==> config.mk <==
export PLATFORM = asap7
export DESIGN_NAME = writeback_stage
export DESIGN_NICKNAME = d
export VERILOG_FILES = /design/src/rtl/mips_pkg.sv /design/src/rtl/regfile.sv /design/src/rtl/writeback_stage.sv
export SDC_FILE = /design/constraint.sdc
export NUM_CORES = 2
export LEC_CHECK = 0
export BUFFER_PORTS_ARGS = -buffer_cell BUFx2_ASAP7_75t_R
export CORE_ASPECT_RATIO = 1.4
export CORE_UTILIZATION = 46
export CORNER = WC
export DETAILED_ROUTE_END_ITERATION = 10
export REMOVE_ABC_BUFFERS = 1
export SLEW_MARGIN = 20
export SYNTH_ARGS = -nofsm -noshare
export SYNTH_HDL_FRONTEND = slang
export SYNTH_SLANG_ARGS = --single-unit
==> constraint.sdc <==
# times in ps, capacitances in fF
create_clock -name i_clk -period 9060 [get_ports i_clk]
set_input_delay 1812 -clock i_clk [delete_from_list [all_inputs] [get_ports i_clk]]
set_output_delay 1812 -clock i_clk [all_outputs]
set_load 2 [all_outputs]
==> src/rtl/mips_pkg.sv <==
// -----------------------------------------------------------------------------
// mips_pkg
//
// Shared constants for the MIPS-style writeback slice.
//
//   DATA_W      default datapath / register width
//   REG_ADDR_W  default register-index width (2**REG_ADDR_W registers)
//   NUM_REGS    number of architectural registers at the default width
//   REG_ZERO    index of the hardwired-zero register
//   RST_VAL     value every state element takes while reset is asserted
//
// REG_ZERO and RST_VAL are plain integers. Each user sizes them to its own
// parameterised width with a cast, so the package never fixes a datapath width.
// -----------------------------------------------------------------------------
package mips_pkg;

  localparam int DATA_W     = 32;
  localparam int REG_ADDR_W = 5;
  localparam int NUM_REGS   = 1 << REG_ADDR_W;

  localparam int unsigned REG_ZERO = 0;
  localparam int unsigned RST_VAL  = 0;

endpackage : mips_pkg

==> src/rtl/regfile.sv <==
// -----------------------------------------------------------------------------
// regfile
//
// General-purpose register array. It has two combinational read ports and one
// synchronous write port. Register REG_ZERO is hardwired to zero: writes to it
// are dropped, and reads of it return zero.
//
// Parameters
//   DATA_W      register width
//   ADDR_W      index width; the array holds 2**ADDR_W registers
//
// Ports
//   i_clk       clock; the write port updates on the rising edge
//   i_rst       asynchronous active-high reset; clears every register
//   i_we        write enable
//   i_waddr     write index
//   i_wdata     write data
//   i_raddr_a   read index, port A
//   o_rdata_a   read data, port A (array contents, old value on same-cycle write)
//   i_raddr_b   read index, port B
//   o_rdata_b   read data, port B
// -----------------------------------------------------------------------------
module regfile #(
  parameter int DATA_W = mips_pkg::DATA_W,
  parameter int ADDR_W = mips_pkg::REG_ADDR_W
) (
  input  logic              i_clk,
  input  logic              i_rst,
  input  logic              i_we,
  input  logic [ADDR_W-1:0] i_waddr,
  input  logic [DATA_W-1:0] i_wdata,
  input  logic [ADDR_W-1:0] i_raddr_a,
  output logic [DATA_W-1:0] o_rdata_a,
  input  logic [ADDR_W-1:0] i_raddr_b,
  output logic [DATA_W-1:0] o_rdata_b
);

  localparam int                NUM_REGS = 1 << ADDR_W;
  localparam logic [ADDR_W-1:0] ZERO_IDX = ADDR_W'(mips_pkg::REG_ZERO);
  localparam logic [DATA_W-1:0] RST_WORD = DATA_W'(mips_pkg::RST_VAL);

  logic [DATA_W-1:0] regs [NUM_REGS];

  // NOTE: this array really does need its reset. Software relies on every
  // register reading zero after reset, so it cannot be mapped onto a RAM
  // macro without reset. Storage without a reset would drop the loop below.
  always_ff @(posedge i_clk or posedge i_rst) begin
    if (i_rst) begin
      for (int i = 0; i < NUM_REGS; i++) begin
        regs[i] <= RST_WORD;
      end
    end else if (i_we && (i_waddr != ZERO_IDX)) begin
      regs[i_waddr] <= i_wdata;
    end
  end

  // Register zero never receives a write, so it always holds zero.
  // The read mux still forces zero for that index. The result then does not
  // depend on what the register happens to store.
  assign o_rdata_a = (i_raddr_a == ZERO_IDX) ? RST_WORD : regs[i_raddr_a];
  assign o_rdata_b = (i_raddr_b == ZERO_IDX) ? RST_WORD : regs[i_raddr_b];

endmodule : regfile

==> src/rtl/writeback_stage.sv <==
// -----------------------------------------------------------------------------
// writeback_stage
//
// Final pipeline stage. It holds one entry captured from the memory stage. On
// the following unstalled edge the entry commits into the register file, and
// the next entry is captured on that same edge. Every committed entry is
// counted in o_retire_cnt, whether or not it writes a register.
//
// Optional feature
//   WB_BYPASS_EN  when defined, a read whose index equals the committing
//                 destination (nonzero, regWrite set) returns the committing
//                 data instead of the old array contents.
//
// Parameters
//   DATA_W        datapath and register width
//   REG_ADDR_W    register-index width
//
// Ports
//   i_clk         clock; all state updates on the rising edge
//   i_rst         asynchronous active-high reset
//   i_valid       memory-stage result valid this cycle
//   i_data        memory-stage result (ALU value or load data)
//   i_regWrite    instruction writes a register
//   i_rd          destination register index
//   i_stall       hold the stage: no capture, no commit, counter frozen
//   i_flush       squash the incoming entry (ignored while stalled)
//   i_rs, i_rt    register read indices
//   o_rs_data     read data for i_rs
//   o_rt_data     read data for i_rt
//   o_wb_valid    held entry valid     (for forwarding)
//   o_wb_rd       held entry rd        (for forwarding)
//   o_wb_data     held entry data      (for forwarding)
//   o_retire_cnt  number of committed entries, wraps modulo 2**32
// -----------------------------------------------------------------------------
module writeback_stage #(
  parameter int DATA_W     = mips_pkg::DATA_W,
  parameter int REG_ADDR_W = mips_pkg::REG_ADDR_W
) (
  input  logic                  i_clk,
  input  logic                  i_rst,
  input  logic                  i_valid,
  input  logic [DATA_W-1:0]     i_data,
  input  logic                  i_regWrite,
  input  logic [REG_ADDR_W-1:0] i_rd,
  input  logic                  i_stall,
  input  logic                  i_flush,
  input  logic [REG_ADDR_W-1:0] i_rs,
  input  logic [REG_ADDR_W-1:0] i_rt,
  output logic [DATA_W-1:0]     o_rs_data,
  output logic [DATA_W-1:0]     o_rt_data,
  output logic                  o_wb_valid,
  output logic [REG_ADDR_W-1:0] o_wb_rd,
  output logic [DATA_W-1:0]     o_wb_data,
  output logic [31:0]           o_retire_cnt
);

  localparam logic [REG_ADDR_W-1:0] ZERO_IDX = REG_ADDR_W'(mips_pkg::REG_ZERO);
  localparam logic [DATA_W-1:0]     RST_WORD = DATA_W'(mips_pkg::RST_VAL);
  localparam logic [31:0]           RST_CNT  = 32'(mips_pkg::RST_VAL);

  // ---------------------------------------------------------------------------
  // Stage entry
  // ---------------------------------------------------------------------------
  logic                  valid_q;
  logic [DATA_W-1:0]     data_q;
  logic [REG_ADDR_W-1:0] rd_q;
  logic                  regwrite_q;
  logic [31:0]           retire_cnt_q;

  // NOTE: state registers use non-blocking assignments only. Every flop then
  // samples the values from before the edge, so commit, which reads the old
  // entry, and capture, which loads the new one, can share a single edge
  // with no ordering hazard.
  always_ff @(posedge i_clk or posedge i_rst) begin
    if (i_rst) begin
      valid_q    <= 1'b0;
      data_q     <= RST_WORD;
      rd_q       <= ZERO_IDX;
      regwrite_q <= 1'b0;
    end else if (!i_stall) begin
      // A flush squashes only the valid bit. The payload is still loaded but
      // stays inert, because nothing commits an entry with valid_q low.
      valid_q    <= i_valid & ~i_flush;
      data_q     <= i_data;
      rd_q       <= i_rd;
      regwrite_q <= i_regWrite;
    end
  end

  // ---------------------------------------------------------------------------
  // Commit
  // ---------------------------------------------------------------------------
  // The held entry retires on the next edge unless the stage is stalled.
  // A retiring entry writes a register only when it asks to, and never
  // writes register zero.
  logic commit;
  logic rf_we;

  assign commit = valid_q & ~i_stall;
  assign rf_we  = commit & regwrite_q & (rd_q != ZERO_IDX);

  always_ff @(posedge i_clk or posedge i_rst) begin
    if (i_rst) begin
      retire_cnt_q <= RST_CNT;
    end else if (commit) begin
      retire_cnt_q <= retire_cnt_q + 32'd1;
    end
  end

  // ---------------------------------------------------------------------------
  // Register file
  // ---------------------------------------------------------------------------
  logic [DATA_W-1:0] rf_rs_data;
  logic [DATA_W-1:0] rf_rt_data;

  regfile #(
    .DATA_W (DATA_W),
    .ADDR_W (REG_ADDR_W)
  ) u_regfile (
    .i_clk     (i_clk),
    .i_rst     (i_rst),
    .i_we      (rf_we),
    .i_waddr   (rd_q),
    .i_wdata   (data_q),
    .i_raddr_a (i_rs),
    .o_rdata_a (rf_rs_data),
    .i_raddr_b (i_rt),
    .o_rdata_b (rf_rt_data)
  );

  // ---------------------------------------------------------------------------
  // Read path
  // ---------------------------------------------------------------------------
`ifdef WB_BYPASS_EN
  // rf_we already excludes register zero and non-writing entries. A match on
  // it therefore means the array is about to take data_q at this index.
  always_comb begin
    o_rs_data = rf_rs_data;
    o_rt_data = rf_rt_data;
    if (rf_we && (i_rs == rd_q)) o_rs_data = data_q;
    if (rf_we && (i_rt == rd_q)) o_rt_data = data_q;
  end
`else
  // Without the bypass, a same-cycle read returns the value from before the
  // commit. Forwarding is left to o_wb_* consumers.
  assign o_rs_data = rf_rs_data;
  assign o_rt_data = rf_rt_data;
`endif

  // ---------------------------------------------------------------------------
  // Outputs
  // ---------------------------------------------------------------------------
  assign o_wb_valid   = valid_q;
  assign o_wb_rd      = rd_q;
  assign o_wb_data    = data_q;
  assign o_retire_cnt = retire_cnt_q;

endmodule : writeback_stage

==> run summary <==
run status: completed
final period utilization: 50.1%
dpl hpwl: 18.3 mm
GRT Util Overall: 15.5%
largest net degree at the start of global routing: 91
most common cell in the synthesized netlist: NAND2x1
Max clock buf depth: 3
kind of critical path: input pin to output pin
top cell type's share of synthesized area: 41.4%
clk sinks: 1,063
nature of the critical path endpoint: output pin
CP Data Arrival Time: 2727 ps
Initial DRC Count: 1,995
RSZ-0062 raised after global routing: false
crit-path cells: BUFx8 > BUFx5 > BUFx6f > BUFx6f > BUFx24 > BUFx3 > NAND2x1 > OA211x2 > OA21x2 > OA33x2 > AO21x1 > BUFx2
# diodes: 0
Resize count post-CTS: 0
# rows: 201
synthesized flop and latch total: 1,063
async set or reset register ratio after synthesis: 100%
# nets final: 7,911
Worst-Margin Slew: 263 ps
worst slack at placement: 4561 ps
Die Ht: 56.4 um
Crit Path Max Fanout: 71
CTS H-Tree Depth: 2
Max Cap Viol: 0
placement-stage cell area: 1020 um2
share of layout cells above drive strength 1: 35.2%
largest cells by area after synthesis: DFFASRHQNx1 (41%), OA21x2 (11%), NAND2x1 (10%), AO21x1 (6.1%), OA211x2 (5.4%)
synthesis-to-finish area growth: 8.27%
CTS tree: built
Commonest cells post-synth: NAND2x1 (1,168), DFFASRHQNx1 (1,063), OA21x2 (1,052)
Unique masters post-synth: 34
top_reg_cell synth: DFFASRHQNx1
Max Clock Freq: 220 MHz
Antenna Nets Post-Route: 0
later-pin clock latency in the skew report: 137 ps
fill count: 10,800
routability congestion estimate from global placement: 0.581
vias in the first global route: 62,700
clk_skew: 16.7 ps
CTS Buf Count: 60
Worst Hold Class: flop to flop
Fin Setup TNS: 0 ps
Syn Inst Count: 7,041
Pwr Density: 286 nW/um2
initial core utilization: 46.2%
max incr delay on CP: 116 ps
CP startpoint kind: input pin
P_leak: 10,500 nW
slew margin rel.: 17.7%
Tmin final: 4539 ps
yosys warns: 1
Synth area leader: DFFASRHQNx1
# setup viols final: 0
# hold bufs at CTS: 0
via count: 75,600
Top cell by count, worst path: BUFx6f
Top Ports: 187
DRC violations left: 0
Reg area: 403 um2
Die Area: 2310 um2
die width: 40.9 um
M4 Wirelength: 3.43 mm
global-route wire length before repair: 43.0 mm
M3 wire length: 16.3 mm
Seq/Total Area, Yosys: 41.4%
Total Wirelength: 30.9 mm
minimum hold slack: 102 ps
worst setup margin: 4521 ps
Core Box Area: 2110 um2
Post-Syn Area: 974 um2
Post-CTS Setup Bufs: 0
Clock transition at path regs: 24 ps
final slew viol count: 0
average size of a mapped cell: 0.138 um2
DR WL/cell: 3.68 um
worst endpoint required time: 7248 ps
multi-input logic area: 502 um2
routed vias/inst: 8.99
Pre-antenna DRT Iters: 4
grt total ovfl: 0
Slowest cell on crit path: BUFx5
Port Buffers: 186
VDD IR-drop max: 0.000181 V
length of routed wiring on M2: 10.2 mm
Hold Vio Cnt, Final: 0
clock root buffer: BUFx16f
Design Area, Final: 1050 um2
[cell families after synthesis]
logic type,count (synthesis),share of synthesized area (%)
compound gates,2807,32.5
xor+xnor,24,0.400
buf+inv,1080,7.08
flops,1063,41.4
other cells,1,0.00449
simple gates,2066,18.6
[power breakdown]
group | internal (W) | switching, W
Clock | 0.0000597 | 0.0000415
Sequential | 0.000106 | 0.00000994
Combinational | 0.0000363 | 0.0000378
Total | 0.000202 | 0.0000893
[layout by cell type (no fill, tap or decap), drive strengths merged]
master and count:
XNOR2 24, AO33 2, OR3 92, AOI211 163, OAI22 29, AND2 337
TIEHI 1063, OR4 10, OA221 64, NOR3 2, OA33 64, AND4 2
AND5 2, INV 377, AOI221 35, AO221 58, NOR2 125, OR5 5
NAND2 1171, AOI21 1, DFFASRHQN 1063, AND3 67, OA21 1052, OAI21 206
CKINVDC 2, AO21 680, BUF 505, AO32 6, OR2 253, OA211 447
[sequential cells by signal, summed over array words and instances, names as in the netlist]
| register | cells |
|---|---|
| o_retire_cnt | 32 |
| o_wb_data | 32 |
| o_wb_rd | 5 |
| o_wb_valid | 1 |
| regwrite_q | 1 |
| u_regfile.regs | 992 |
[routing by layer]
| metal | GRT usage, % | vias up |
|---|---|---|
| M7 | 0 | - |
| M6 | 0 | 0 |
| M5 | 3.05 | 2 |
| M4 | 2.78 | 486 |
| M3 | 34.5 | 5721 |
| M2 | 34.8 | 44600 |
| M1 | - | 24800 |
[through the flow]
stage                     total power, W  utilization [%]  instances
after floorplan                 0.000190                -       7377
after global placement          0.000200             48.2       8272
after detailed placement        0.000200             48.3       8278
after CTS                       0.000301             49.8       8389
after global routing            0.000309             50.1       8410
final                           0.000302             50.1       8410
[final cells by class]
class,count,area share (%)
Clock buffer,86,2.86
Clock inverter,25,0.270
Inverter,354,1.50
Multi-Input combinational cell,4897,47.6
Sequential cell,1063,38.2
Tap cell,503,1.39
Tie cell,1063,4.41
Timing Repair Buffer,419,3.75
[final timing paths]
check | start | end | slack (ps) | depth (start not counted)
max in group asynchronous | i_rst | u_regfile.regs[917] | 6658 | 7
min | o_retire_cnt[22] | o_retire_cnt[22] | 102 | 1
min reg2reg | o_retire_cnt[22] | o_retire_cnt[22] | 102 | 1
max reg2reg | o_wb_valid | u_regfile.regs[264] | 8282 | 8
min in group asynchronous | i_rst | u_regfile.regs[89] | 1702 | 2
max | i_rt[0] | o_rt_data[29] | 4521 | 12
[worst max-delay path: cells and delay by family]
family | cells | cell delay (ps)
AOI/OAI and AO/OA | 4 | 201
buffers and inverters | 7 | 583
and+or+nand+nor | 1 | 26
No activity file was read; power rests on OpenSTA's default activity.
